**src/rtl/merge4_rr_arb_pkg.sv**
```systemverilog
// Shared constants for the 4-input round-robin merge arbiter.
//   N_IN       : number of requester inputs
//   DEF_DATA_W : default width of the packet type field
//   TYPE_REQ / TYPE_RSP : packet type encodings carried on the data field
package merge_arb_pkg;
  localparam int N_IN       = 4;
  localparam int DEF_DATA_W = 2;

  localparam logic [DEF_DATA_W-1:0] TYPE_REQ = DEF_DATA_W'(0);
  localparam logic [DEF_DATA_W-1:0] TYPE_RSP = DEF_DATA_W'(1);
endpackage

```
**src/rtl/merge4_rr_arb_rr_pick4.sv**
```systemverilog
// Combinational rotate-priority search over four requests.
//   i_req : request vector, bit k = input k requesting
//   i_ptr : index that has highest priority this cycle
//   o_idx : first requesting index at or after i_ptr (mod 4); i_ptr if none
//   o_any : at least one request present
module rr_pick4 (
  input  logic [3:0] i_req,
  input  logic [1:0] i_ptr,
  output logic [1:0] o_idx,
  output logic       o_any
);

  logic [1:0] w_cand;

  // Walk from the farthest candidate back to i_ptr so the nearest one wins.
  always_comb begin
    o_idx  = i_ptr;
    o_any  = |i_req;
    w_cand = i_ptr;
    for (int d = 3; d >= 0; d--) begin
      w_cand = i_ptr + 2'(d);
      if (i_req[w_cand]) o_idx = w_cand;
    end
  end

endmodule

```
**src/rtl/merge4_rr_arb.sv**
```systemverilog
// Four-into-one valid/ready merge with round-robin arbitration.
// A stalled output locks onto its selected input so the presented packet
// stays stable until accepted.
//   clk, rst            : clock, synchronous active-low reset
//   iN_irdy / iN_trdy   : per-input valid / accept
//   iN_data_type        : per-input payload
//   o0_irdy / o0_trdy   : merged valid / downstream accept
//   o0_data_type        : payload of the selected input
//   sel                 : currently selected input index
//   starve              : per-input wait counter saturated
//   xfer_cnt            : completed output transfers (wraps)
module merge4_rr_arb
  import merge_arb_pkg::*;
#(
  parameter int DATA_W = DEF_DATA_W,
  parameter int CW     = 4
) (
  input  logic              clk,
  input  logic              rst,
  input  logic              i0_irdy,
  input  logic              i1_irdy,
  input  logic              i2_irdy,
  input  logic              i3_irdy,
  output logic              i0_trdy,
  output logic              i1_trdy,
  output logic              i2_trdy,
  output logic              i3_trdy,
  input  logic [DATA_W-1:0] i0_data_type,
  input  logic [DATA_W-1:0] i1_data_type,
  input  logic [DATA_W-1:0] i2_data_type,
  input  logic [DATA_W-1:0] i3_data_type,
  output logic              o0_irdy,
  input  logic              o0_trdy,
  output logic [DATA_W-1:0] o0_data_type,
  output logic [1:0]        sel,
  output logic [3:0]        starve,
  output logic [15:0]       xfer_cnt
);

  logic [1:0]        r_ptr;
  logic              r_lock;
  logic [1:0]        r_lock_idx;
  logic [CW-1:0]     r_wait [N_IN];
  logic [15:0]       r_xfer;

  logic [N_IN-1:0]   w_irdy;
  logic [N_IN-1:0]   w_trdy;
  logic [DATA_W-1:0] w_data [N_IN];
  logic [1:0]        w_pick_idx;
  logic              w_pick_any;
  logic              w_xfer;
  logic              w_stall;
  logic              w_viol;

  assign w_irdy    = {i3_irdy, i2_irdy, i1_irdy, i0_irdy};
  assign w_data[0] = i0_data_type;
  assign w_data[1] = i1_data_type;
  assign w_data[2] = i2_data_type;
  assign w_data[3] = i3_data_type;

  rr_pick4 u_pick (
    .i_req (w_irdy),
    .i_ptr (r_ptr),
    .o_idx (w_pick_idx),
    .o_any (w_pick_any)
  );

  // Selection is forced to 0 while in reset so nothing stale is presented.
  assign sel          = !rst ? 2'd0 : (r_lock ? r_lock_idx : w_pick_idx);
  assign o0_irdy      = w_pick_any & rst;
  assign o0_data_type = w_data[sel];

  always_comb begin
    w_trdy = '0;
    for (int k = 0; k < N_IN; k++)
      w_trdy[k] = (sel == 2'(k)) & w_irdy[k] & o0_trdy & rst;
  end

  assign {i3_trdy, i2_trdy, i1_trdy, i0_trdy} = w_trdy;

  // A transfer is an actual accept; when a locked input has dropped irdy
  // the output may still look valid but nothing is handed over.
  assign w_xfer  = |w_trdy;
  assign w_stall = o0_irdy & ~o0_trdy;
  assign w_viol  = r_lock & ~w_irdy[r_lock_idx];

  always_ff @(posedge clk) begin
    if (!rst) begin
      r_ptr      <= 2'd0;
      r_lock     <= 1'b0;
      r_lock_idx <= 2'd0;
      r_xfer     <= 16'd0;
    end else if (w_viol) begin
      r_lock <= 1'b0;
    end else if (w_xfer) begin
      r_ptr  <= sel + 2'd1;
      r_lock <= 1'b0;
      r_xfer <= r_xfer + 16'd1;
    end else if (w_stall) begin
      r_lock     <= 1'b1;
      r_lock_idx <= sel;
    end
  end

  always_ff @(posedge clk) begin
    for (int k = 0; k < N_IN; k++) begin
      if (!rst) begin
        r_wait[k] <= '0;
      end else if (w_irdy[k] && !w_trdy[k]) begin
        if (r_wait[k] != '1) r_wait[k] <= r_wait[k] + CW'(1);
      end else begin
        r_wait[k] <= '0;
      end
    end
  end

  always_comb begin
    starve = '0;
    for (int k = 0; k < N_IN; k++)
      starve[k] = rst & (r_wait[k] == '1);
  end

  assign xfer_cnt = r_xfer;

endmodule

```
**config.mk**
```make
export PLATFORM = ihp-sg13g2
export DESIGN_NAME = merge4_rr_arb
export DESIGN_NICKNAME = d
export VERILOG_FILES = /design/src/rtl/merge4_rr_arb_pkg.sv /design/src/rtl/merge4_rr_arb_rr_pick4.sv /design/src/rtl/merge4_rr_arb.sv
export SDC_FILE = /design/constraint.sdc
export NUM_CORES = 1
export LEC_CHECK = 0
export ABC_AREA = 1
export CORE_MARGIN = 20
export CORE_UTILIZATION = 30
export CTS_CLUSTER_DIAMETER = 120
export DETAILED_ROUTE_END_ITERATION = 7
export DONT_BUFFER_PORTS = 1
export PLACE_DENSITY = 0.49
export SKIP_CTS_REPAIR_TIMING = 1
export SYNTH_ARGS = -nofsm -noshare
export SYNTH_HDL_FRONTEND = slang
export SYNTH_SLANG_ARGS = --single-unit
```
**constraint.sdc**
```tcl
create_clock -name clk -period 4.8 [get_ports clk]
set_input_delay 0.24 -clock clk [delete_from_list [all_inputs] [get_ports clk]]
set_output_delay 0.24 -clock clk [all_outputs]
set_load 0.01 [all_outputs]
```
==> results of run 1 <==
## worst max-delay path by stage
stage	from	to	slack (ns)	depth (start not counted)
6_report	r_ptr[0]	xfer_cnt[8]	2.49	21
3_3_place_gp	r_ptr[0]	xfer_cnt[8]	2.48	21
5_1_grt	r_ptr[0]	xfer_cnt[8]	2.20	21
2_1_floorplan	r_ptr[0]	r_ptr[1]	3.23	18
3_5_place_dp	r_ptr[0]	xfer_cnt[8]	2.48	21
4_1_cts	r_ptr[0]	xfer_cnt[8]	2.45	21
## cell families (layout without fill, tap and decap cells)
logic type / after synthesis / in the layout / share of synthesized area [%]
compound gates: 38 / 38 / 8.882
xor+xnor: 10 / 10 / 3.501
buf+inv: 41 / 56 / 7.965
flops: 37 / 37 / 43.72
other cells: 1 / 37 / 0.1751
simple gates: 169 / 169 / 35.76
## area by class of cell
type	instances	share of cell area (%)
multi-input combinational	217	44.53
sequential	37	40.45
timing repair buffer	8	1.296
tie	37	5.992
clock buffer	9	2.915
inverter	36	4.453
clock inverter	3	0.3644
## worst max-delay path, cell delays in order (launching register included)
cell and delay [ns]:
dfrbpq_1 0.23, buf_1 0.20, inv_2 0.09, nand2_1 0.05, nand2_2 0.06, nand2_1 0.04, nand2_1 0.07, nor2b_2 0.06
nand2_1 0.06, nand2_1 0.04, nand3_1 0.14, nand2_2 0.07, buf_1 0.17, nand3_1 0.22, nand2_1 0.09, nor2b_2 0.05
nand2_2 0.06, buf_1 0.18, nand2_1 0.10, inv_1 0.06, nor2_1 0.04, nor3_1 0.07
## power breakdown
part	internal [W]	switching [W]	total, W
registers	0.000431	0.00000841	0.000439
logic	0.0000346	0.0000735	0.000108
clock network	0.0000705	0.0000753	0.000146
## through the flow
step           power [W]  cell area (um2)  setup slack [ns]  hold WS, ns  utilization [%]
3_5_place_dp   0.0005536             4335             2.478       0.2855            32.64
4_1_cts        0.0007010             4482             2.447      0.08673            33.74
6_report       0.0006935             4482             2.493      0.09356            33.74
5_1_grt        0.0007291             4482             2.196      0.08172            33.74
3_3_place_gp   0.0005538             4335             2.479       0.2849            32.64
2_1_floorplan  0.0005414             4407             3.229       0.2702                -
## placed cells by master, fill, tap and decap left out, drive strengths merged
cell	n
a21o	1
a21oi	29
a22oi	2
and3	4
buf	17
dfrbpq	37
inv	39
nand2	75
nand2b	1
nand3	22
nand4	5
nor2	32
nor2b	16
nor3	14
o21ai	6
tiehi	37
xnor2	8
xor2	2
## metal layers
metal | part of all wire, % | wire length, um
Metal2 | 54 | 4317
Metal3 | 44 | 3534
Metal5 | 0 | 0
Metal4 | 2.2 | 175
## state kept, by name, summed over array words and instances (netlist names)
| signal | count |
|---|---|
| r_lock | 1 |
| xfer_cnt | 16 |
| r_lock_idx | 2 |
| r_ptr | 2 |
| r_wait | 16 |
==> summary.txt, run 1 <==
Clocking
  • H-tree depth: 3
  • CTS root buf: buf_4
  • Clock sink total: 37
  • Total CTS buffers: 9
  • Bufs on Longest Clock Path: 2
  • Clk Latency, worst-skew pair: 0.24 ns
  • TritonCTS clock tree: done
  • Clock-pin transition on the worst setup and hold timing paths: 0.04 ns

Worst setup path
  • CP arrival: 2.41 ns
  • Reg-to-reg endpoint: xfer_cnt[8]
  • Reg2Reg Launch Point: r_ptr[0]
  • CP Capture Type: flop
  • Data required, critical path: 4.90 ns
  • R2R setup slack: 2.49 ns
  • Critical-path maximum fanout: 8
  • Worst setup SP type: flop
  • Reg2Reg Depth: 21
  • CP Class: reg2reg

Logic synthesis
  • Top post-synthesis cells by count: 63 x nand2_1, 37 x dfrbpq_1, 34 x inv_1, 26 x a21oi_1, 26 x nor2_1
  • Post-synth top area share: 43.72%
  • Seq/Total Area, Yosys: 43.72%
  • Post-Synthesis Cells: 296
  • Top cells by area, synth: dfrbpq_1 44%, nand2_1 11%, a21oi_1 5.7%
  • Synth warn: 1
  • Area leader, netlist: dfrbpq_1
  • Synth Register Bits: 37
  • Post-synth top flop: dfrbpq_1
  • Synth cell types: 27
  • Synth Area per Inst: 14.01 um2
  • Cell Area, Synth: 4146 um2
  • Most frequent cell after synthesis: nand2_1

Floorplanning
  • Core Region: 13280 um2
  • Die area: 24820 um2
  • Tap Cells: 0
  • Row count: 30
  • IO Count: 44
  • Initial Utilization: 31.22%
  • Chip height: 157.6 um
  • Die X-Extent: 157.6 um

Placed design
  • # port buffers: 0
  • Final Wtd Congestion: 0.4931
  • Placed instance count: 335
  • Post-DP HPWL: 6.479 mm

GRT
  • Grt Metal2 use: 12.14%
  • Metal4 Resource Use GR: 0%
  • Total GRT Usage: 4.742%
  • Largest net degree at the start of global routing: 14
  • First-pass GRT wire length: 12.46 mm
  • Metal3 usage: 7.371%
  • Initial antenna violation count: 0
  • Layer with the highest usage: Metal2
  • GRT overflow: 0
  • Vias in the first global route: 1886

Timing
  • Peak Freq: 433.4 MHz
  • Max-fanout violation count: 0
  • Final setup viols: 0
  • Minimum clock period: 2.307 ns
  • Final Hold Violating Endpoints: 0
  • Setup TNS: 0 ns
  • Final Max Tran Viols: 0
  • Clock skew: 0.005668 ns
  • Slew headroom: 89.62%
  • Final Cycle Share: 48.07%
  • RSZ-0062 raised after global routing: no
  • Actual slew at the worst max-slew pin: 0.2602 ns

Drt
  • Detailed Route Iter0 Violations: 79
  • Drt first pass iters: 4
  • Drt wl/cell: 23.13 um
  • DRC violations left: 0
  • Vias: 1909
  • Final wirelength: 8.027 mm
  • DR vias/cell: 5.501
  • Post-route ant nets: 0

Outcome
  • Status: completed

Final layout
  • Fillers: 905
  • Multi-input combinational cell area: 1996 um2
  • Ant diodes: 0
  • Reg area: 1813 um2
  • Nets: 361
  • Synth-to-Final Area Change: 8.096%
  • Share of cells above drive strength 1: 12.39%
  • Final Non-Filler Cells: 347

Min path
  • Hold EP: r_lock_idx[1]
  • Worst hold-check path type: in2reg
  • Hold Path Origin: rst
  • Hold Crit Depth: 2

Pwr
  • Pleak: 556.5 nW
  • Power per cell area: 154.7 nW/um2
  • Max VDD drop: 1.719 mV

Run
  • Max_cap viols: 0
No activity file was read; power rests on OpenSTA's default activity.
==> inputs of run 2 (changes only) <==
Settings changed: PLACE_DENSITY 0.49 to 0.51.
Clock period 4.8 ns to 2.1 ns, I/O delays scaled along.
==> run 2 against run 1 <==
Flip-flop and latch count stayed put. Hold slack got worse by 0.078 ns. Maximum frequency rose by 22%. Critical path depth decreased by 6. Register-to-register slack lost 2.3 ns. Clock-buffer cell count did not move. Final cell count is 1.4% higher. Critical path type unchanged. Critical endpoint is now xfer_cnt[14]. Largest cell class unchanged. Highest routed layer is now Metal5.
==> summary.txt, run 2 (synthesis gave the netlist of run 1 again) <==
Outcome
  • Status: completed

GRT
  • Initial antenna violation count: 0
  • Total GRT Usage: 4.762%
  • GRT overflow: 0
  • Vias in the first global route: 1991
  • First-pass GRT wire length: 12.78 mm
  • Largest net degree at the start of global routing: 14

Floorplanning
  • Die area: 24820 um2
  • Tap Cells: 0
  • Die X-Extent: 157.6 um
  • IO Count: 44
  • Row count: 30
  • Core Region: 13280 um2
  • Initial Utilization: 31.22%
  • Chip height: 157.6 um

Worst setup path
  • Critical-path maximum fanout: 8
  • Data required, critical path: 2.20 ns
  • R2R setup slack: 0.20 ns
  • CP Capture Type: flop
  • Reg2Reg Launch Point: r_ptr[0]
  • Reg2Reg Depth: 15
  • CP Class: reg2reg
  • Worst setup SP type: flop
  • CP arrival: 1.99 ns
  • Reg-to-reg endpoint: xfer_cnt[14]

Clocking
  • H-tree depth: 3
  • Clk Latency, worst-skew pair: 0.23 ns
  • Clock sink total: 37
  • Total CTS buffers: 9
  • Clock-pin transition on the worst setup and hold timing paths: 0.04 ns
  • TritonCTS clock tree: done
  • Bufs on Longest Clock Path: 2
  • CTS root buf: buf_4

Timing
  • Final Hold Violating Endpoints: 0
  • Final Max Tran Viols: 0
  • Actual slew at the worst max-slew pin: 0.2473 ns
  • Peak Freq: 527.4 MHz
  • Clock skew: 0.006710 ns
  • Final Cycle Share: 90.28%
  • Setup TNS: 0 ns
  • Max-fanout violation count: 0
  • RSZ-0062 raised after global routing: no
  • Final setup viols: 0
  • Slew headroom: 90.14%
  • Minimum clock period: 1.896 ns

Final layout
  • Commonest non-fill, non-tap cells in the layout: 63 x nand2_1, 37 x inv_1, 37 x dfrbpq_1, 37 x tiehi
  • Core Util, Final: 34.11%
  • Share of cells above drive strength 1: 12.78%
  • Ant diodes: 0
  • Nets: 366
  • Synth-to-Final Area Change: 9.278%
  • Most common cell after layout, fill and taps aside: nand2_1

Min path
  • Hold Crit Depth: 2
  • Hold Path Origin: i1_irdy
  • Hold EP: r_wait[1][3]
  • Worst hold-check path type: in2reg

Pwr
  • Max VDD drop: 4.251 mV
  • Power per cell area: 352.3 nW/um2
  • Pleak: 547.2 nW

Placed design
  • # port buffers: 0
  • Post-DP HPWL: 6.429 mm
  • Final Wtd Congestion: 0.4952

Drt
  • Drt wl/cell: 22.90 um
  • Metal4 WL: 133 um
  • DRC violations left: 0
  • Metal3 routed WL: 3.599 mm
  • Post-route ant nets: 0
  • Detailed Route Iter0 Violations: 102
  • Drt first pass iters: 4
  • Metal2 Wirelength: 4.320 mm
  • Final wirelength: 8.060 mm
  • Vias: 1945
  • DR vias/cell: 5.526

Run
  • Max_cap viols: 0
## run 2: cell count changes in the layout (fill, tap and decap cells not counted), sizes merged
cell         delta
buf             +4
dlygate4sd3     +1
## run 2: worst max path at each step
stage                     startpoint      endpoint  depth (start not counted)
after floorplan             r_ptr[0]      r_ptr[1]                         18
after global placement      r_ptr[0]  xfer_cnt[14]                         14
after detailed placement    r_ptr[0]  xfer_cnt[14]                         15
after CTS                   r_ptr[0]  xfer_cnt[14]                         15
after global routing        r_ptr[0]  xfer_cnt[14]                         15
final                       r_ptr[0]  xfer_cnt[14]                         15
## run 2: per-stage QoR
step	hold slack [ns]	power, W	worst slack (ns)	instances	cell area (um2)
detailed placement	0.2090	0.001277	0.2248	339	4367
global placement	0.2077	0.001275	0.2221	339	4367
finish	0.01595	0.001596	0.2041	352	4531
CTS	-0.04209	0.001609	0.2026	351	4514
floorplan	0.2300	0.001237	0.5291	332	4407
global route	0.01682	0.001680	0.005656	352	4531
## run 2: layer usage
layer   vias to the layer above  part of all wire, %  global-route usage [%]
Metal2                      858                   54                   12.01
Metal4                        2                  1.7                       0
Metal1                     1056                    -                       -
Metal3                       29                   45                   7.544
Metal5                        -                0.074                       0
## run 2: area by class of cell
type	instances	area, um2
clock buffer	9	130.6
clock inverter	3	16.33
fill	929	8751
inverter	36	199.6
multi-input combinational	217	1996
sequential	37	1813
tie	37	268.5
timing repair buffer	13	107.1
## run 2: power breakdown
group | internal (W) | total (W) | switching [W]
sequential | 0.000984 | 0.00100 | 0.0000187
clock | 0.000161 | 0.000330 | 0.000168
combinational | 0.0000845 | 0.000264 | 0.000179
total | 0.00123 | 0.00160 | 0.000366
## run 2: worst max-delay path: stages, from the launching register on
cell and delay, ns:
dfrbpq_1 0.21, buf_2 0.14, nand2_2 0.05, nand2_2 0.08, nand2_1 0.05, nor2b_1 0.10, nand2_1 0.06, nand2_1 0.07
nand2_1 0.06, nand2_1 0.10, nand4_1 0.24, nor2b_2 0.16, nand2_2 0.07, buf_1 0.17, a21oi_1 0.10, nor3_1 0.10
